--- config.mk ---
export PLATFORM = asap7
export DESIGN_NAME = piso_serializer
export DESIGN_NICKNAME = d
export VERILOG_FILES = /design/src/rtl/piso_serializer_pkg.sv /design/src/rtl/piso_serializer_bit_counter.sv /design/src/rtl/piso_serializer.sv
export SDC_FILE = /design/constraint.sdc
export NUM_CORES = 1
export LEC_CHECK = 0
export BUFFER_PORTS_ARGS = -buffer_cell BUFx2_ASAP7_75t_R
export CAP_MARGIN = 10
export CORE_MARGIN = 1
export CORE_UTILIZATION = 30
export CORNER = BC
export CTS_CLUSTER_DIAMETER = 50
export CTS_CLUSTER_SIZE = 10
export DETAILED_ROUTE_END_ITERATION = 8
export GPL_TIMING_DRIVEN = 0
export HOLD_SLACK_MARGIN = 3.0
export MAX_ROUTING_LAYER = M5
export PLACE_DENSITY = 0.51
export RECOVER_POWER = 25
export SLEW_MARGIN = 20
export SYNTH_ARGS = -nofsm -noshare
export SYNTH_HDL_FRONTEND = slang
export SYNTH_SLANG_ARGS = --single-unit
--- constraint.sdc ---
# times in ps, capacitances in fF
create_clock -name clk -period 240 [get_ports clk]
set_input_delay 0 -clock clk [delete_from_list [all_inputs] [get_ports clk]]
set_output_delay 0 -clock clk [all_outputs]
set_load 2 [all_outputs]
--- src/rtl/piso_serializer_pkg.sv ---
// Shared definitions for the parallel-in/serial-out transmitter and its
// matching serial-in receiver: FSM state encodings and the default word width.
package piso_serializer_pkg;

    localparam int DEFAULT_WIDTH = 6;

    typedef enum logic {
        ST_IDLE  = 1'b0,
        ST_SHIFT = 1'b1
    } state_t;

endpackage

--- src/rtl/piso_serializer_bit_counter.sv ---
// Mod-WIDTH up-counter used to track the bit position inside a word.
// Clear has priority over enable; tc flags the final position (WIDTH-1).
module bit_counter
    import piso_serializer_pkg::*;
#(
    parameter int WIDTH = DEFAULT_WIDTH,
    parameter int CNT_W = (WIDTH > 1) ? $clog2(WIDTH) : 1
) (
    input  logic             clk,
    input  logic             rst_n,
    input  logic             clear,
    input  logic             enable,
    output logic [CNT_W-1:0] cnt,
    output logic             tc
);

    // Terminal count marks the last bit position of the current word.
    always_comb begin
        tc = (cnt == CNT_W'(WIDTH - 1));
    end

    // Count 0..WIDTH-1 and wrap; a clear restarts the word at position 0.
    always_ff @(posedge clk or negedge rst_n) begin
        if (!rst_n) begin
            cnt <= '0;
        end else if (clear) begin
            cnt <= '0;
        end else if (enable) begin
            if (tc) begin
                cnt <= '0;
            end else begin
                cnt <= cnt + CNT_W'(1);
            end
        end
    end

endmodule

--- src/rtl/piso_serializer.sv ---
// Parallel-in/serial-out transmitter. A word accepted over valid/ready is
// driven onto so one bit per clock, starting the cycle after the accept.
// load_ready reopens on the final bit so consecutive words leave no gap.
module piso_serializer
    import piso_serializer_pkg::*;
#(
    parameter int   WIDTH      = DEFAULT_WIDTH,
    parameter bit   MSB_FIRST  = 1'b1,
    parameter logic IDLE_LEVEL = 1'b0
) (
    input  logic             clk,
    input  logic             rst_n,
    input  logic [WIDTH-1:0] din,
    input  logic             load_valid,
    output logic             load_ready,
    output logic             so,
    output logic             so_valid,
    output logic             busy,
    output logic             last
);

    localparam int CNT_W = (WIDTH > 1) ? $clog2(WIDTH) : 1;

    state_t             state;
    state_t             state_next;
    logic [WIDTH-1:0]   shift_reg;
    logic [CNT_W-1:0]   cnt;
    logic               cnt_tc;
    logic               accept;
    logic               shifting;

    assign accept   = load_valid && load_ready;
    assign shifting = (state == ST_SHIFT);

    bit_counter #(
        .WIDTH (WIDTH),
        .CNT_W (CNT_W)
    ) u_bit_counter (
        .clk    (clk),
        .rst_n  (rst_n),
        .clear  (accept),
        .enable (shifting),
        .cnt    (cnt),
        .tc     (cnt_tc)
    );

    // State register.
    always_ff @(posedge clk or negedge rst_n) begin
        if (!rst_n) begin
            state <= ST_IDLE;
        end else begin
            state <= state_next;
        end
    end

    // Next state: start on accept, stay busy across a back-to-back accept.
    always_comb begin
        state_next = state;
        case (state)
            ST_IDLE: begin
                if (accept) begin
                    state_next = ST_SHIFT;
                end
            end
            ST_SHIFT: begin
                if (cnt_tc && !accept) begin
                    state_next = ST_IDLE;
                end
            end
            default: begin
                state_next = ST_IDLE;
            end
        endcase
    end

    // Handshake and status decode from the current state.
    always_comb begin
        load_ready = (state == ST_IDLE) || ((state == ST_SHIFT) && cnt_tc);
        busy       = (state == ST_SHIFT);
    end

    // Datapath: the first bit goes straight from din to so on accept, and the
    // shift register then feeds the following bits from its next position.
    always_ff @(posedge clk or negedge rst_n) begin
        if (!rst_n) begin
            shift_reg <= '0;
            so        <= IDLE_LEVEL;
            so_valid  <= 1'b0;
            last      <= 1'b0;
        end else if (accept) begin
            shift_reg <= din;
            so_valid  <= 1'b1;
            last      <= 1'b0;
            if (MSB_FIRST) begin
                so <= din[WIDTH-1];
            end else begin
                so <= din[0];
            end
        end else if (shifting && !cnt_tc) begin
            so_valid <= 1'b1;
            last     <= (cnt == CNT_W'(WIDTH - 2));
            if (MSB_FIRST) begin
                so        <= shift_reg[WIDTH-2];
                shift_reg <= shift_reg << 1;
            end else begin
                so        <= shift_reg[1];
                shift_reg <= shift_reg >> 1;
            end
        end else begin
            so       <= IDLE_LEVEL;
            so_valid <= 1'b0;
            last     <= 1'b0;
        end
    end

endmodule

--- asap7_excerpts/config.mk ---
# Some lines of asap7/config.mk
# The design's config.mk overrides what is set with ?=.
export DONT_USE_CELLS          = *x1p*_ASAP7* *xp*_ASAP7*
export DONT_USE_CELLS          += SDF* ICG*
export PLACE_DENSITY ?= 0.60
export MIN_ROUTING_LAYER       ?= M2
export MIN_CLK_ROUTING_LAYER   ?= M4
export MAX_ROUTING_LAYER       ?= M7
--- asap7_excerpts/tech.lef ---
# Some lines of asap7/lef/asap7_tech_1x_201209.lef
LAYER M2
  TYPE ROUTING ;
  DIRECTION HORIZONTAL ;
  WIDTH 0.018 ;
  PITCH 0.045 0.036 ;
END M2
LAYER M3
  TYPE ROUTING ;
  DIRECTION VERTICAL ;
  PITCH 0.036 ;
  WIDTH 0.018 ;
END M3
LAYER M4
  TYPE ROUTING ;
  DIRECTION HORIZONTAL ;
  PITCH 0.048 ;
  WIDTH 0.024 ;
END M4
LAYER M5
  TYPE ROUTING ;
  DIRECTION VERTICAL ;
  PITCH 0.048 ;
  WIDTH 0.024 ;
END M5
LAYER M6
  TYPE ROUTING ;
  DIRECTION HORIZONTAL ;
  PITCH 0.064 ;
  WIDTH 0.032 ;
END M6
LAYER M7
  TYPE ROUTING ;
  DIRECTION VERTICAL ;
  PITCH 0.064 ;
  WIDTH 0.032 ;
  TYPE ROUTING ;
  DIRECTION VERTICAL ;
END M7
# Some lines of asap7/lef/asap7sc7p5t_28_R_1x_220121a.lef
SITE asap7sc7p5t
  CLASS CORE ;
  SIZE 0.054 BY 0.270 ;
END asap7sc7p5t
--- asap7_excerpts/setRC.tcl ---
# Some lines of asap7/setRC.tcl
# kohm/um and fF/um, for estimates until the routed wires are extracted.
set_layer_rc -layer M2 -resistance 4.62311E-02 -capacitance 1.84542E-01
set_layer_rc -layer M3 -resistance 3.63251E-02 -capacitance 1.53955E-01
set_layer_rc -layer M4 -resistance 2.03083E-02 -capacitance 1.89434E-01
set_layer_rc -layer M5 -resistance 1.93005E-02 -capacitance 1.71593E-01
set_layer_rc -layer M6 -resistance 1.18619E-02 -capacitance 1.76146E-01
set_layer_rc -layer M7 -resistance 1.25311E-02 -capacitance 1.47030E-01
set_wire_rc -signal -resistance 3.23151E-02 -capacitance 1.73323E-01
set_wire_rc -clock -resistance 5.13971E-02 -capacitance 1.44549E-01
--- asap7_excerpts/cells.lib ---
/* An excerpt, not the whole library; the values are those that the flow read. It holds, for a
   selection of cell families, the type with the most instances after synthesis of run 1. It also
   covers part of the worst setup path after synthesis of run 1. Some of that path's arcs have their
   delay table, in full. Of an arc's conditions, only those that set its delay on the path are kept.
   The other tables are samples, cut to their first index points. All files have the units and
   conditions of the first. Other cells, attributes and tables are omitted. */
/* asap7/lib/NLDM/asap7sc7p5t_INVBUF_RVT_FF_nldm_220122.lib.gz */
library (asap7sc7p5t_INVBUF_RVT_FF_nldm_211120) {
  delay_model : table_lookup;
  capacitive_load_unit (1,ff);
  leakage_power_unit : "1pW";
  time_unit : "1ps";
  voltage_unit : "1V";
  nom_temperature : 0;
  nom_voltage : 0.77;
  operating_conditions (PVT_0P77V_0C) {
    process : 1;
    temperature : 0;
    voltage : 0.77;
  }
  lu_table_template (delay_template_7x7_x1) {
    variable_1 : input_net_transition;
    variable_2 : total_output_net_capacitance;
  }
  cell (BUFx6f_ASAP7_75t_R) {
    area : 0.1458;
    pin (Y) {
      direction : output;
      function : "A";
      timing () {
        related_pin : "A";
        timing_sense : positive_unate;
        timing_type : combinational;
        cell_rise (delay_template_7x7_x1) {
          index_1 ("5, 10, 20, 40, 80, 160, 320");
          index_2 ("2.88, 5.76, 11.52, 23.04, 46.08, 92.16, 184.32");
          values ( \
            "11.1796, 12.8783, 15.8158, 21.211, 31.6714, 52.4367, 93.878", \
            "12.7552, 14.4453, 17.3573, 22.7503, 33.1754, 54.0266, 95.4381", \
            "15.2904, 17.0001, 19.9247, 25.3504, 35.7968, 56.5456, 97.9057", \
            "18.7636, 20.5212, 23.5191, 28.9429, 39.4394, 60.216, 101.649", \
            "23.2679, 25.1298, 28.2278, 33.6601, 44.03, 64.9119, 106.453", \
            "28.7549, 30.8306, 34.1025, 39.6278, 50.11, 70.8639, 112.367", \
            "34.8474, 37.2272, 40.9109, 46.8083, 57.3144, 77.7961, 119.399" \
          );
        }
      }
    }
    pin (A) {
      direction : input;
      capacitance : 1.33316;
    }
  }
  cell (INVx1_ASAP7_75t_R) {
    area : 0.04374;
    leakage_power () {
      value : 32.6162;
    }
    pin (Y) {
      direction : output;
      function : "!A";
    }
    pin (A) {
      direction : input;
      capacitance : 0.683716;
    }
  }
  cell (INVx5_ASAP7_75t_R) {
    area : 0.10206;
    pin (Y) {
      direction : output;
      function : "!A";
      timing () {
        related_pin : "A";
        timing_sense : negative_unate;
        timing_type : combinational;
        cell_fall (delay_template_7x7_x1) {
          index_1 ("5, 10, 20, 40, 80, 160, 320");
          index_2 ("2.88, 5.76, 11.52, 23.04, 46.08, 92.16, 184.32");
          values ( \
            "4.2963, 5.71274, 8.4638, 13.9009, 24.7266, 46.3062, 89.5788", \
            "5.29277, 7.09776, 9.98421, 15.3838, 26.2442, 47.8153, 91.0923", \
            "6.59726, 9.01964, 12.7441, 18.609, 29.4191, 51.0346, 94.1429", \
            "8.20061, 11.4463, 16.4159, 24.1455, 35.9509, 57.5018, 100.536", \
            "10.0308, 14.3484, 21.0467, 31.2758, 46.7958, 70.3923, 113.808", \
            "11.8806, 17.6703, 26.6137, 40.3296, 61.1463, 92.1672, 139.782", \
            "12.97, 20.6171, 32.727, 51.0755, 79, 120.344, 182.372" \
          );
        }
      }
    }
    pin (A) {
      direction : input;
      capacitance : 3.22842;
    }
  }
}
/* asap7/lib/NLDM/asap7sc7p5t_OA_RVT_FF_nldm_211120.lib.gz */
library (asap7sc7p5t_OA_RVT_FF_nldm_211120) {
  lu_table_template (delay_template_7x7_x1) {
    variable_1 : input_net_transition;
    variable_2 : total_output_net_capacitance;
  }
  cell (OA211x2_ASAP7_75t_R) {
    area : 0.11664;
    leakage_power () {
      value : 109.87;
    }
    pin (Y) {
      direction : output;
      function : "(A1 * B * C) + (A2 * B * C)";
      timing () {
        related_pin : "B";
        timing_sense : positive_unate;
        timing_type : combinational;
        when : "(A1 * A2 * C)";
        cell_fall (delay_template_7x7_x1) {
          index_1 ("5, 10, 20, 40, 80, 160, 320");
          index_2 ("1.44, 2.88, 5.76, 11.52, 23.04, 46.08, 92.16");
          values ( \
            "25.5709, 28.4498, 33.0229, 40.6906, 54.6497, 81.6411, 135.344", \
            "27.1545, 30.0301, 34.6137, 42.2793, 56.2518, 83.2508, 136.919", \
            "30.2822, 33.1619, 37.7473, 45.4664, 59.4371, 86.4662, 140.152", \
            "37.2423, 40.0897, 44.6696, 52.339, 66.1468, 93.1346, 146.809", \
            "48.6831, 51.7503, 56.5542, 64.3494, 78.3568, 105.297, 158.872", \
            "65.2794, 68.6959, 73.9071, 82.1731, 96.3258, 123.216, 176.919", \
            "90.0987, 93.9446, 99.7867, 108.586, 123.282, 150.49, 204.032" \
          );
        }
      }
    }
    pin (A1) {
      direction : input;
      capacitance : 0.541166;
    }
    pin (A2) {
      direction : input;
      capacitance : 0.570419;
    }
    pin (B) {
      direction : input;
      capacitance : 0.437017;
    }
    pin (C) {
      direction : input;
      capacitance : 0.447261;
    }
  }
}
/* asap7/lib/NLDM/asap7sc7p5t_SIMPLE_RVT_FF_nldm_211120.lib.gz */
library (asap7sc7p5t_SIMPLE_RVT_FF_nldm_250407) {
  cell (NAND2x1_ASAP7_75t_R) {
    area : 0.08748;
    cell_leakage_power : 73.0228;
    leakage_power () {
      value : 73.0228;
    }
    pin (Y) {
      direction : output;
      function : "(!A) + (!B)";
    }
    pin (A) {
      direction : input;
      capacitance : 1.07898;
    }
    pin (B) {
      direction : input;
      capacitance : 1.08055;
    }
  }
}
/* asap7/lib/NLDM/asap7sc7p5t_SEQ_RVT_FF_nldm_220123.lib */
library (asap7sc7p5t_SEQ_RVT_FF_nldm_220123) {
  power_lut_template (passive_power_template_7x1) {
    variable_1 : input_transition_time;
  }
  cell (DFFASRHQNx1_ASAP7_75t_R) {
    area : 0.37908;
    leakage_power () {
      value : 190.671;
    }
    pin (QN) {
      direction : output;
      function : "IQN";
    }
    pin (CLK) {
      direction : input;
      capacitance : 0.503152;
      internal_power () {
        when : "(!D * !RESETN * !SETN * !QN)";
        rise_power (passive_power_template_7x1) {
          index_1 ("5, 10");
          values ( \
            "0.3345, 0.32966" \
          );
        }
      }
    }
    pin (D) {
      direction : input;
      capacitance : 0.623429;
    }
    pin (RESETN) {
      direction : input;
      capacitance : 0.802909;
    }
    pin (SETN) {
      direction : input;
      capacitance : 1.16446;
    }
    ff (IQN,IQNN) {
      clear : "!SETN";
      clocked_on : "CLK";
      next_state : "!D";
      preset : "!RESETN";
    }
  }
}
**Yosys cells after proc, flatten, opt, wreduce, memory -nomap -nowiden**

Cells that the tools add are included.

- Register bits after elaboration: 12
- Bits in latches: 0
- Bits in writable memories: 0
- Memory bits (read-only): 0
- Input port bits: 9
- Output and inout port bits: 5
- Logic and storage cells: 33
- Memories kept: 0

- Add/subtract/negate cells: 1
- Multipliers: 0
- Divide/modulo/power cells: 0
- Order comparisons: 0
- Equal/unequal tests: 2
- Shifts and indexed selects: 0
- Muxes and demuxes: 14
- Bitwise logic cells: 1
- Reductions and logical operators: 9

Operators by type and width:

| kind | count |
|---|---|
| $mux W5 | 2 |
| $mux W3 | 3 |
| $mux W1 | 8 |
| $eq A3 B3 Y1 const B | 2 |
| $logic_and A1 B1 Y1 | 4 |
| $reduce_bool A2 Y1 | 2 |
| $add A3 B1 Y3 const B | 1 |
| $logic_not A1 Y1 | 2 |
| $pmux W1 S2 | 1 |
| $logic_or A1 B1 Y1 | 1 |
| $not A1 Y1 | 1 |

**Logic depth before layout (Yosys ltp)**

Gate-level depths: netlist of run 1.

- Depth after elaboration: 8
- Depth in mapped cells: 6
- Gate-level depth less buffers: 5

**Modules after synthesis**

A second synthesis of run 1 with hierarchy kept.

- Cell total of the unflattened synthesis: 58
- Area total of the unflattened synthesis: 8.675 um^2

Modules (own cells, without submodules):

| module | times used | cells an instance | area an instance (um^2) | seq. area each (um^2) |
|---|---|---|---|---|
| piso_serializer | 1 | 41 | 6.269 | 3.033 |
| bit_counter | 1 | 17 | 2.406 | 1.137 |

**Worst setup path before layout of run 1**

No wires, ideal clock.

- Path kind: register to register
- Start: reg u_bit_counter.cnt[0]
- End: reg shift_reg[1]
- Setup time: 15.4 ps
- Arrival time: 138.8 ps
- Data required time: 224.6 ps
- Path slack: 85.9 ps
- Cell stages (with the launch flop): 7
- Buffers on the path: 1
- Clock period less this slack: 154.1 ps
- Cell sequence: DFFASRHQNx1 BUFx6f NOR2x2 AOI21x1 INVx5 OA211x2 AOI21x1

- Cells in the longest elaborated chain, start to end: 5
- Elaborated cells on any way between the ends: 8
- Classes of those cells: eq/ne: 1; mux: 1; reduce/logical: 6

RTL lines:

| element | RTL line | source |
|---|---|---|
| from (decl) | piso_serializer_bit_counter.sv:13 | `output logic [CNT_W-1:0] cnt,` |
| from (signal assigned) | piso_serializer_bit_counter.sv:32 | `cnt <= cnt + CNT_W'(1);` |
| $eq A3 B3 Y1 * | piso_serializer_bit_counter.sv:19 | `tc = (cnt == CNT_W'(WIDTH - 1));` |
| $logic_and A1 B1 Y1 * | piso_serializer.sv:78 | `load_ready = (state == ST_IDLE) \|\| ((state == ST_SHIFT) && cnt_tc);` |
| $logic_or A1 B1 Y1 * | piso_serializer.sv:78 |  |
| net load_ready | piso_serializer.sv:15 | `output logic load_ready,` |
| $logic_and A1 B1 Y1 * | piso_serializer.sv:32 | `assign accept = load_valid && load_ready;` |
| $mux W5 / $reduce_bool A2 Y1 (equally long branches) | -- |  |
| to (signal assigned) | piso_serializer.sv:91 | `shift_reg <= din;` |
| to (signal assigned) | piso_serializer.sv:104 | `shift_reg <= shift_reg << 1;` |
| to (signal assigned) | piso_serializer.sv:107 | `shift_reg <= shift_reg >> 1;` |
| to (decl) | piso_serializer.sv:26 | `logic [WIDTH-1:0] shift_reg;` |

The timed path passes the listed nets; every way through them passes the cells marked *.
A chain may end at the register's enable or synchronous reset.

**Worst setup path in the final report of run 1**

- Start: reg u_bit_counter.cnt[0]
- End: reg shift_reg[2]

- Cells in the longest elaborated chain, start to end: 5
- Elaborated cells on any way between the ends: 8
- Classes of those cells: eq/ne: 1; mux: 1; reduce/logical: 6

RTL lines:

| element | RTL line |
|---|---|
| $eq A3 B3 Y1 * | piso_serializer_bit_counter.sv:19 |
| $logic_and A1 B1 Y1 | piso_serializer.sv:78 |
| $logic_or A1 B1 Y1 | piso_serializer.sv:78 |
| $logic_and A1 B1 Y1 | piso_serializer.sv:32 |
| $mux W5 / $reduce_bool A2 Y1 (equally long branches) | -- |

Every way passes the cells marked *; elsewhere a longest branch is shown, timed or not.

**Use of the excerpt's cells after synthesis of run 1**

Cells by type:

| cell | count | total area (um^2) |
|---|---|---|
| DFFASRHQNx1 | 11 | 4.170 |
| INVx1 | 9 | 0.394 |
| NAND2x1 | 8 | 0.700 |
| OA211x2 | 5 | 0.583 |
| BUFx6f | 1 | 0.146 |
| INVx5 | 1 | 0.102 |
| other types (11) | 20 | 1.968 |
| total | 55 | 8.063 |

**Worst setup path after synthesis of run 1, arc by arc**

No wires, ideal clock.

- Path kind: register to register
- Launch clock arrival: 0.0 ps

Arcs:

| cell | arc | edge in and out | slew at the input (ps) | fanout | load capacitance (fF) | arc delay (ps) |
|---|---|---|---|---|---|---|
| DFFASRHQNx1 | CLK to QN | rise to rise | 0.0 | 1 | 1.33 | 38.4 |
| BUFx6f | A to Y | rise to rise | 17.7 | 6 | 6.25 | 16.7 |
| NOR2x2 | A to Y | rise to fall | 9.9 | 1 | 1.09 | 8.0 |
| AOI21x1 | A2 to Y | fall to rise | 11.3 | 6 | 7.31 | 25.9 |
| INVx5 | A to Y | rise to fall | 49.8 | 8 | 5.87 | 12.3 |
| OA211x2 | B to Y | fall to fall | 15.8 | 1 | 1.24 | 28.6 |
| AOI21x1 | B to Y | fall to rise | 10.8 | 1 | 0.62 | 9.0 |

- Arrival time: 138.8 ps
- Data required time: 224.6 ps
- Path slack: 85.9 ps

==> results of run 1 <==
[worst register-to-register path: stages (launching register included)]
cell and delay, ps:
DFFASRHQNx1 43, BUFx6f 17, NOR2x2 9, AOI21x1 28
INVx5 13, OA211x2 28, BUFx2 15, AOI21x1 8
[logic make-up after synthesis]
group | Yosys count
and+or+nand+nor | 15
DFF | 11
AOI/OAI and AO/OA | 15
other | 1
buffers and inverters | 13
[per-stage QoR]
stage | instances | util
after CTS | 129 | 0.4649
after global routing | 129 | 0.4649
after global placement | 113 | 0.4181
after detailed placement | 113 | 0.4181
final | 129 | 0.4649
after floorplan | 65 | -
[metal layers]
layer	wire, µm	part of all wire	track usage
M7	0	0	-
M6	0	0	-
M5	10	0.070	0.02848
M4	9	0.063	0.01967
M3	67	0.47	0.06996
M2	55	0.38	0.07526
[cell usage after synthesis]
cell type	count	area share
AOI21x1	4	0.058
OA211x2	5	0.072
BUFx6f	1	0.018
AO21x2	2	0.025
AO21x1	2	0.022
NAND2x1	8	0.087
INVx5	1	0.013
TIEHIx1	1	0.0054
DFFASRHQNx1	11	0.52
AND3x1	2	0.022
OAI21x1	2	0.029
OR2x2	1	0.011
OR3x1	1	0.011
BUFx2	2	0.018
AND4x1	2	0.025
INVx1	9	0.049
NOR2x2	1	0.018
[layout by cell type, fill, tap and decap left out, drive strengths merged, types with 2 or more instances in the layout]
cell / n
BUF: 31
DFFASRHQN: 11
TIEHI: 11
INV: 10
NAND2: 8
OA211: 5
AOI21: 4
AO21: 4
AND4: 2
AND3: 2
OAI21: 2
[area by class of cell]
type | count | area (µm²) | area share
sequential | 11 | 4.170 | 0.3597
tap | 36 | 1.050 | 0.09057
tie | 11 | 0.4811 | 0.04151
buffer | 3 | 0.2916 | 0.02516
multi-input combinational | 30 | 3.062 | 0.2642
timing repair buffer | 24 | 1.750 | 0.1509
inverter | 10 | 0.4957 | 0.04277
clock buffer | 4 | 0.2916 | 0.02516
[power by group through the flow]
stage | Sequential (µW) | Clock, µW | Combinational, µW
finish | 122 | 46.0 | 143
global route | 123 | 48.8 | 150
CTS | 122 | 46.9 | 144
detailed placement | 124 | 0 | 138
global placement | 123 | 0 | 138
floorplan | 121 | 0 | 115
[worst paths after layout]
check | start | cells past startpoint | slack [ps] | endpoint
worst max-delay path | u_bit_counter.cnt[0] | 7 | 67 | shift_reg[2]
worst min-delay path | rst_n | 4 | 4 | shift_reg[0]
worst max register to register | u_bit_counter.cnt[0] | 7 | 67 | shift_reg[2]
worst min register to register | shift_reg[1] | 1 | 39 | shift_reg[2]
max in group asynchronous | rst_n | 4 | 223 | u_bit_counter.cnt[2]
min in group clk | load_valid | 4 | 8 | shift_reg[1]
==> reports/results.tsv, run 1 <==
stage	metric	value	unit
power	Leakage	0.005266	µW
floorplan	die area	51.61	µm²
worst_setup_path	critical path class	flip-flop to flip-flop	
timing	RSZ-0062 raised after global routing	no	
clocking	CTS sink cnt	11	
yosys	cells after synthesis	55	
yosys	area fraction in compound gates after synthesis	0.2061	
yosys	synthesized flop and latch total	11	
worst_setup_path	CP max FO	8	
timing	clock skew	2.103	ps
routing	DRT Pass-1 Iters	2	
floorplan	Die Ht	7.184	µm
clocking	CTS tree	done	
yosys	XOR/XNOR Fraction of Synth Area	0	
finish	share of cells above drive strength 1	0.4409	
power	clock share of power	0.148	
global_route	first-pass GRT wire length	242	µm
finish	# diodes	0	
yosys	area share of fa/ha/maj cells after synthesis	0	
routing	Via density	4.543	
place	post-placement worst setup slack	79.91	ps
worst_setup_path	CP top delay family	compound AO/OA/AOI/OAI gates	
timing	Final Cycle Share	0.7214	
global_route	vias in the first global route	583	
yosys	sequential area share after synthesis	0.5172	
power	PD cells	26840	nW/µm²
routing	# DRC	0	
run	Max Cap Violations	0	
floorplan	chip width	7.184	µm
finish	max FFs per register	5	
timing	Final Setup Violations	0	
power	VDD IR max	8123	µV
clocking	Reg clk slew, reported paths	16	ps
timing	Slew headroom	0.8156	
floorplan	I/O pins	14	
place	DP Wirelength	99.80	µm
routing	via count	586	
global_route	pin count of the biggest net entering global routing	12	
clocking	worst skew pair latency	30	ps
finish	final-layout fill cell count	151	
clocking	cts hold-fix bufs	12	
place	PortBufs	12	
timing	Period minus WS final	173.1	ps
clocking	Post-CTS Setup Repair Bufs	0	
worst_setup_path	crit-path cells	BUFx6f -> NOR2x2 -> AOI21x1 -> INVx5 -> OA211x2 -> BUFx2 -> AOI21x1	
clocking	root buffer cell	BUFx2	
clocking	CTS resizes	0	
yosys	Simple-Gate Fraction of Synth Area	0.1736	
floorplan	Rows	18	
power	combinational power share	0.461	
power	Pint	193.2	µW
global_route	total congestion overflow	0	
power	Psw	117.9	µW
yosys	Synth Warn #	1	
clocking	H-tree Lvls	1	
timing	Final Hold Vio Count	0	
timing	final setup margin	66.86	ps
finish	Final Instance Area	11.59	µm²
clocking	CTS Buffer Depth	2	
timing	WHS	3.895	ps
yosys	Mapped Avg Cell Area	0.1466	µm²
worst_setup_path	Max stage delay on crit path	43	ps
worst_setup_path	Buf/Inv on CP	3	
power	total power	311.1	µW
clocking	CTS buffer count	3	
routing	DRT Wirelength	143	µm
worst_setup_path	CP arrival	190	ps
routing	Wirelength per Cell	1.109	µm
yosys	Cell Area, Synth	8.063	µm²
place	GP Congestion	0.4842	
finish	fin nets	103	
place	placed instance area	10.42	µm²
timing	TNS Setup	0	ps
outcome	status	completed	
worst_hold_path	type of the most critical hold path	input pin to async pin	
worst_setup_path	startpoint class of the critical path	flip-flop	
routing	ANT nets after route	0	
power	switch share	0.3791	
floorplan	core area	24.93	µm²
worst_setup_path	CP Data Required Time	257	ps
timing	measured slew at the worst slew-check pin	59.01	ps
routing	initial DRC count	11	
global_route	Total GRT Usage	0.05059	
finish	Area Overhead vs Synth	43.76	%
timing	Max Transition Viols Final	0	
worst_setup_path	Critical-path top delay cell	DFFASRHQNx1	
worst_setup_path	crit-path most repeated cell	AOI21x1	
floorplan	Initial Util	0.3234	
yosys	largest family of logic cells by synthesized area	compound AO/OA/AOI/OAI gates	
worst_setup_path	Setup crit end kind	flip-flop	
yosys	synth unique cells	17	
timing	fmax	5776	MHz
power	sequential share of power	0.392	
No activity file was read; power rests on OpenSTA's default activity.
==> inputs of run 2 (changes only) <==
--- a/config.mk
+++ b/config.mk
@@ -5,6 +5,7 @@
 export SDC_FILE = /design/constraint.sdc
 export NUM_CORES = 1
 export LEC_CHECK = 0
+export ABC_AREA = 1
 export BUFFER_PORTS_ARGS = -buffer_cell BUFx2_ASAP7_75t_R
 export CAP_MARGIN = 10
 export CORE_MARGIN = 1
@@ -16,7 +17,7 @@
 export GPL_TIMING_DRIVEN = 0
 export HOLD_SLACK_MARGIN = 3.0
 export MAX_ROUTING_LAYER = M5
-export PLACE_DENSITY = 0.51
+export PLACE_DENSITY = 0.5
 export RECOVER_POWER = 25
 export SLEW_MARGIN = 20
 export SYNTH_ARGS = -nofsm -noshare
==> constraint.sdc (replaced) <==
# times in ps, capacitances in fF
create_clock -name clk -period 163 [get_ports clk]
set_input_delay 0 -clock clk [delete_from_list [all_inputs] [get_ports clk]]
set_output_delay 0 -clock clk [all_outputs]
set_load 2 [all_outputs]
==> run 2 against run 1 <==
Effect of this change:
- cell count grew 14%
- worst hold slack gained 0.61 ps
- non-clock buffer count grew 7
- critical path depth shrank 1
- critical endpoint is now shift_reg[0]
- largest cell class unchanged
- highest routed layer unchanged
==> reports/results.tsv, run 2 <==
stage	metric	value	unit
outcome	status	completed	
worst_hold_path	type of the most critical hold path	input pin to async pin	
yosys	synth unique cells	18	
clocking	H-tree Lvls	1	
floorplan	Rows	19	
yosys	top cell type by total area after synthesis	DFFASRHQNx1	
floorplan	chip width	7.440	µm
yosys	sequential area share after synthesis	0.4696	
timing	Final Cycle Share	0.9407	
floorplan	I/O pins	14	
clocking	CTS sink cnt	11	
place	DP Wirelength	113.1	µm
yosys	cells after synthesis	62	
routing	M4 Routed Length	7	µm
yosys	ys flop type	DFFASRHQNx1	
routing	DRT Pass-1 Iters	2	
clocking	worst skew pair latency	29	ps
routing	M2 WL	64	µm
routing	DRT Wirelength	155	µm
yosys	most common library cells after synthesis	AOI21x1 (11), DFFASRHQNx1 (11), NAND2x1 (11)	
place	GP Congestion	0.4952	
routing	Via density	4.347	
global_route	total congestion overflow	0	
timing	Final Hold Vio Count	0	
timing	WHS	4.503	ps
yosys	Cell Area, Synth	8.879	µm²
run	Max Cap Violations	0	
power	Leakage	0.006093	µW
yosys	top-area cell type share of the netlist area	0.4696	
finish	# diodes	0	
routing	# DRC	0	
clocking	Reg clk slew, reported paths	15	ps
finish	fin nets	119	
clocking	CTS tree	done	
routing	initial DRC count	14	
timing	Period minus WS final	153.3	ps
floorplan	die area	55.35	µm²
power	total power	555.0	µW
finish	share of cells above drive strength 1	0.4312	
power	VDD IR max	16460	µV
finish	final-layout fill cell count	160	
timing	fmax	6522	MHz
yosys	Synth Warn #	1	
worst_setup_path	CP max FO	6	
worst_setup_path	CP arrival	171	ps
yosys	Synth area leaders	DFFASRHQNx1 (47%), AOI21x1 (14%), NAND2x1 (11%)	
finish	max FFs per register	5	
timing	RSZ-0062 raised after global routing	no	
timing	Slew headroom	0.8374	
floorplan	Die Ht	7.440	µm
clocking	CTS Buffer Depth	2	
routing	via count	639	
global_route	first-pass GRT wire length	281	µm
floorplan	Initial Util	0.3205	
timing	TNS Setup	0	ps
worst_setup_path	crit-path cells	NOR2x2 -> NAND2x2 -> AOI21x1 -> NAND2x1 -> OAI21x1 -> BUFx2	
global_route	Total GRT Usage	0.05151	
worst_setup_path	Max stage delay on crit path	55	ps
timing	Final Setup Violations	0	
worst_setup_path	CP Data Required Time	181	ps
worst_setup_path	startpoint class of the critical path	flip-flop	
yosys	Mapped Avg Cell Area	0.1432	µm²
timing	clock skew	1.619	ps
yosys	asr flop ratio synth	1.000	
timing	measured slew at the worst slew-check pin	52.02	ps
finish	commonest non-fill, non-tap cell in the layout	BUFx2	
place	PortBufs	13	
clocking	root buffer cell	BUFx2	
worst_setup_path	Critical-path top delay cell	DFFASRHQNx1	
finish	Area Overhead vs Synth	48.28	%
routing	M3 WL	77	µm
power	PD cells	42160	nW/µm²
worst_setup_path	Setup crit end kind	flip-flop	
timing	Max Transition Viols Final	0	
routing	ANT nets after route	0	
clocking	CTS buffer count	3	
worst_setup_path	critical path class	flip-flop to flip-flop	
routing	Wirelength per Cell	1.054	µm
global_route	vias in the first global route	667	
finish	commonest non-fill, non-tap cells in the layout	BUFx2 (35), NAND2x1 (11), AOI21x1 (11), DFFASRHQNx1 (11), TIEHIx1 (11)	
yosys	synthesized flop and latch total	11	
global_route	pin count of the biggest net entering global routing	12	
floorplan	core area	27.70	µm²
==> run 2: cell types whose count changed in the layout (fill, tap and decap cells not counted), sizes merged, moves of 2 or more <==
cell   change
INV        +3
NOR2       +2
AND4       -2
AOI21      +7
OA211      -5
NAND2      +6
BUF        +7
AO21       -3
==> run 2: report_power, final <==
part           internal [µW]  total [µW]  switching, µW  leakage (µW)
registers                149         195           45.2       0.00122
logic                    127         294            167       0.00470
clock network           32.5        66.4           33.8      0.000174
total                    309         555            246       0.00609
==> run 2: final cells by class <==
class                   instances  area (µm²)  share of cell area
flip-flops and latches         11       4.170              0.3167
well taps                      38       1.108             0.08416
plain buffers                   1     0.07290            0.005537
repair buffers                 33       2.449              0.1860
inverters                      13      0.6561             0.04983
clock buffers                   4      0.2916             0.02215
tie cells                      11      0.4811             0.03654
multi-input cells              36       3.937              0.2990
==> run 2: cells by family (layout without fill, tap and decap cells) <==
family / count (synthesis) / in the layout / share of synthesized area
and+or+nand+nor: 18 / 18 / 0.2036
AOI/OAI and AO/OA: 17 / 17 / 0.2217
buffers and inverters: 14 / 51 / 0.08210
DFF: 11 / 11 / 0.4696
other: 1 / 11 / 0.004926
xor gates and xnor gates: 1 / 1 / 0.01806
==> run 2: per-layer routing <==
| metal | global-route usage | vias up | part of all wire |
|---|---|---|---|
| M7 | - | - | 0 |
| M6 | - | 0 | 0 |
| M5 | 0.02143 | 0 | 0.032 |
| M4 | 0.01159 | 9 | 0.045 |
| M3 | 0.07407 | 20 | 0.50 |
| M2 | 0.08779 | 338 | 0.41 |
| M1 | - | 272 | - |
==> run 2: through the flow <==
| step | cells | utilization | worst slack [ps] | area (µm²) |
|---|---|---|---|---|
| 2_1_floorplan | 72 | - | 22.91 | 9.317 |
| 3_3_place_gp | 123 | 0.4105 | 12.91 | 11.37 |
| 3_5_place_dp | 123 | 0.4105 | 12.99 | 11.37 |
| 4_1_cts | 144 | 0.4658 | 4.851 | 12.90 |
| 5_1_grt | 147 | 0.4753 | 2.871 | 13.17 |
| 6_report | 147 | 0.4753 | 9.673 | 13.17 |
==> run 2: repair_timing <==
action                                  4_1_cts  5_1_grt
gates resized for setup                       0        0
hold buffers                                 17        0
hold endpoints to repair                     21        0
endpoints found under the setup margin        0        1
setup buffers                                 0        3
==> run 2: worst max-delay path: cells and delay by family, from the launching register on <==
family,cells,cell delay (ps)
flip-flops,1,55
buffers and inverters,1,14
AO/OA/AOI/OAI,2,35
AND/OR/NAND/NOR,3,36
==> run 2: worst paths after layout <==
path / slack (ps) / from / cells after the start / end
min: 5 / rst_n / 4 / shift_reg[0]
min in group clk: 5 / din[1] / 5 / shift_reg[1]
max: 10 / u_bit_counter.cnt[0] / 6 / shift_reg[0]
max reg2reg: 10 / u_bit_counter.cnt[0] / 6 / shift_reg[0]
max in group asynchronous: 147 / rst_n / 4 / so
min reg2reg: 40 / shift_reg[4] / 1 / so
==> inputs of run 3 (changes only) <==
--- a/config.mk
+++ b/config.mk
@@ -9,15 +9,14 @@
 export BUFFER_PORTS_ARGS = -buffer_cell BUFx2_ASAP7_75t_R
 export CAP_MARGIN = 10
 export CORE_MARGIN = 1
-export CORE_UTILIZATION = 30
+export CORE_UTILIZATION = 38
 export CORNER = BC
 export CTS_CLUSTER_DIAMETER = 50
 export CTS_CLUSTER_SIZE = 10
 export DETAILED_ROUTE_END_ITERATION = 8
 export GPL_TIMING_DRIVEN = 0
 export HOLD_SLACK_MARGIN = 3.0
-export MAX_ROUTING_LAYER = M5
-export PLACE_DENSITY = 0.5
+export PLACE_DENSITY = 0.6
 export RECOVER_POWER = 25
 export SLEW_MARGIN = 20
 export SYNTH_ARGS = -nofsm -noshare
==> run 3 against run 2 <==
Effect of this change:
- worst hold slack worse by 2.0 ps
- clock power up 2%
- sequential cell count unchanged
- wire length down 4.5%
- combinational power down 8.8%
- via count up 0.31%
- non-clock buffer count down 3
- cell count down 4.8%
- critical endpoint unchanged
==> reports/results.tsv, run 3 (same netlist as run 2, synthesis figures left out) <==
stage	metric	value	unit
timing	RSZ-0062 raised after global routing	no	
run	Max Cap Violations	0	
global_route	M4 Use GR	0.02479	
clocking	Post-CTS Setup Repair Bufs	0	
clocking	worst skew pair latency	29	ps
clocking	CTS sink cnt	11	
routing	DRT Pass-1 Iters	2	
outcome	status	completed	
timing	Final Setup Violations	0	
place	post-placement worst setup slack	13.42	ps
global_route	total congestion overflow	0	
floorplan	Initial Util	0.4025	
global_route	M3 usage	0.09025	
finish	# diodes	0	
floorplan	die area	46.69	µm²
timing	Period minus WS final	156.5	ps
global_route	vias in the first global route	656	
power	clock share of power	0.127	
timing	clock skew	0.4621	ps
worst_setup_path	CP Data Required Time	181	ps
timing	Slew headroom	0.8268	
clocking	root buffer cell	BUFx2	
timing	TNS Setup	0	ps
routing	initial DRC count	8	
worst_setup_path	CP max FO	6	
power	Leakage	0.005882	µW
place	DP Wirelength	110.6	µm
worst_setup_path	Worst R2R Start	u_bit_counter.cnt[0]	
worst_setup_path	critical path class	flip-flop to flip-flop	
clocking	CTS Buffer Depth	2	
finish	final-layout fill cell count	136	
timing	Final Cycle Share	0.9601	
finish	fin nets	116	
worst_setup_path	worst reg2reg path depth	6	
power	VDD IR max	15580	µV
routing	ANT nets after route	0	
clocking	CTS tree	done	
power	Pint	292.3	µW
power	sequential share of power	0.373	
routing	Wirelength per Cell	1.057	µm
place	placed instance area	11.26	µm²
finish	commonest non-fill, non-tap cells in the layout	BUFx2 (35), NAND2x1 (11), AOI21x1 (11), DFFASRHQNx1 (11), TIEHIx1 (11)	
worst_setup_path	register-to-register setup slack	7	ps
floorplan	I/O pins	14	
floorplan	Rows	17	
finish	Area Overhead vs Synth	44.01	%
power	switch share	0.4530	
clocking	H-tree Lvls	1	
floorplan	chip width	6.833	µm
floorplan	core area	22.06	µm²
timing	Max Transition Viols Final	0	
timing	Final Hold Vio Count	0	
timing	fmax	6390	MHz
routing	Via density	4.579	
global_route	Total GRT Usage	0.04835	
global_route	pin count of the biggest net entering global routing	12	
routing	via count	641	
worst_setup_path	critical path startpoint	u_bit_counter.cnt[0]	
floorplan	Die Ht	6.833	µm
power	Psw	242.1	µW
place	PortBufs	13	
global_route	M2 Resource Use GR	0.09801	
worst_setup_path	CP arrival	174	ps
power	combinational power share	0.501	
worst_setup_path	startpoint class of the critical path	flip-flop	
power	total power	534.5	µW
routing	# DRC	0	
clocking	Reg clk slew, reported paths	17	ps
clocking	CTS buffer count	3	
power	PD cells	41800	nW/µm²
timing	measured slew at the worst slew-check pin	55.43	ps
place	GP Congestion	0.4914	
routing	DRT Wirelength	148	µm
global_route	first-pass GRT wire length	266	µm
finish	max FFs per register	5	
finish	commonest non-fill, non-tap cell in the layout	BUFx2	
global_route	most used routing layer in global routing	M2	
worst_setup_path	Setup crit end kind	flip-flop	
worst_hold_path	type of the most critical hold path	input pin to async pin	
finish	Final Instance Area	12.79	µm²
finish	share of cells above drive strength 1	0.4151	
timing	final setup margin	6.505	ps
==> run 3: cell count changes in the layout (fill, tap and decap cells not counted) <==
cell   before  now
BUFx3       3    0
==> run 3: path summary, 6_finish.rpt <==
path,end
worst max-delay path,shift_reg[0]
worst min-delay path,shift_reg[4]
worst min register to register,so
max in group asynchronous,u_bit_counter.cnt[2]
min in group clk,shift_reg[1]
worst max register to register,shift_reg[0]
==> run 3: worst max-delay path, cell delays in order (launching register included) <==
cell and delay, ps:
DFFASRHQNx1 58, NOR2x2 13, NAND2x2 10, AOI21x1 28
NAND2x1 13, OAI21x1 7, BUFx2 14
==> run 3: through the flow <==
stage	hold WS, ps	cells	util
after floorplan	-16.90	72	-
after global placement	4.580	119	0.5102
after detailed placement	4.649	119	0.5102
after CTS	3.581	140	0.5796
after global routing	4.292	140	0.5796
final	2.533	140	0.5796
==> run 3: cell type report <==
| class | instances | area, µm² | share of cell area |
|---|---|---|---|
| buffer | 1 | 0.07290 | 0.005701 |
| clock buffer | 4 | 0.2916 | 0.02280 |
| inverter | 13 | 0.6561 | 0.05131 |
| multi-input combinational | 36 | 3.937 | 0.3079 |
| sequential | 11 | 4.170 | 0.3261 |
| tap | 34 | 0.9914 | 0.07754 |
| tie | 11 | 0.4811 | 0.03763 |
| timing repair buffer | 30 | 2.187 | 0.1710 |
==> run 3: power groups by stage <==
stage | Combinational, µW | Clock (µW) | Sequential [µW]
3_3_place_gp | 258 | 0 | 202
3_5_place_dp | 260 | 0 | 202
4_1_cts | 270 | 68.3 | 200
2_1_floorplan | 218 | 0 | 197
5_1_grt | 283 | 71.7 | 202
6_report | 268 | 67.7 | 199
==> run 3: metal layers <==
metal / routed length (µm) / up-vias
M1: - / 266
M2: 59 / 342
M5: 7 / 0
M7: 0 / -
M6: 0 / 0
M3: 70 / 21
M4: 10 / 12
==> run 3: what timing repair did <==
item / CTS / global route
hold endpoints to repair: 21 / 0
gates resized for setup: 0 / 0
hold buffers: 17 / 0
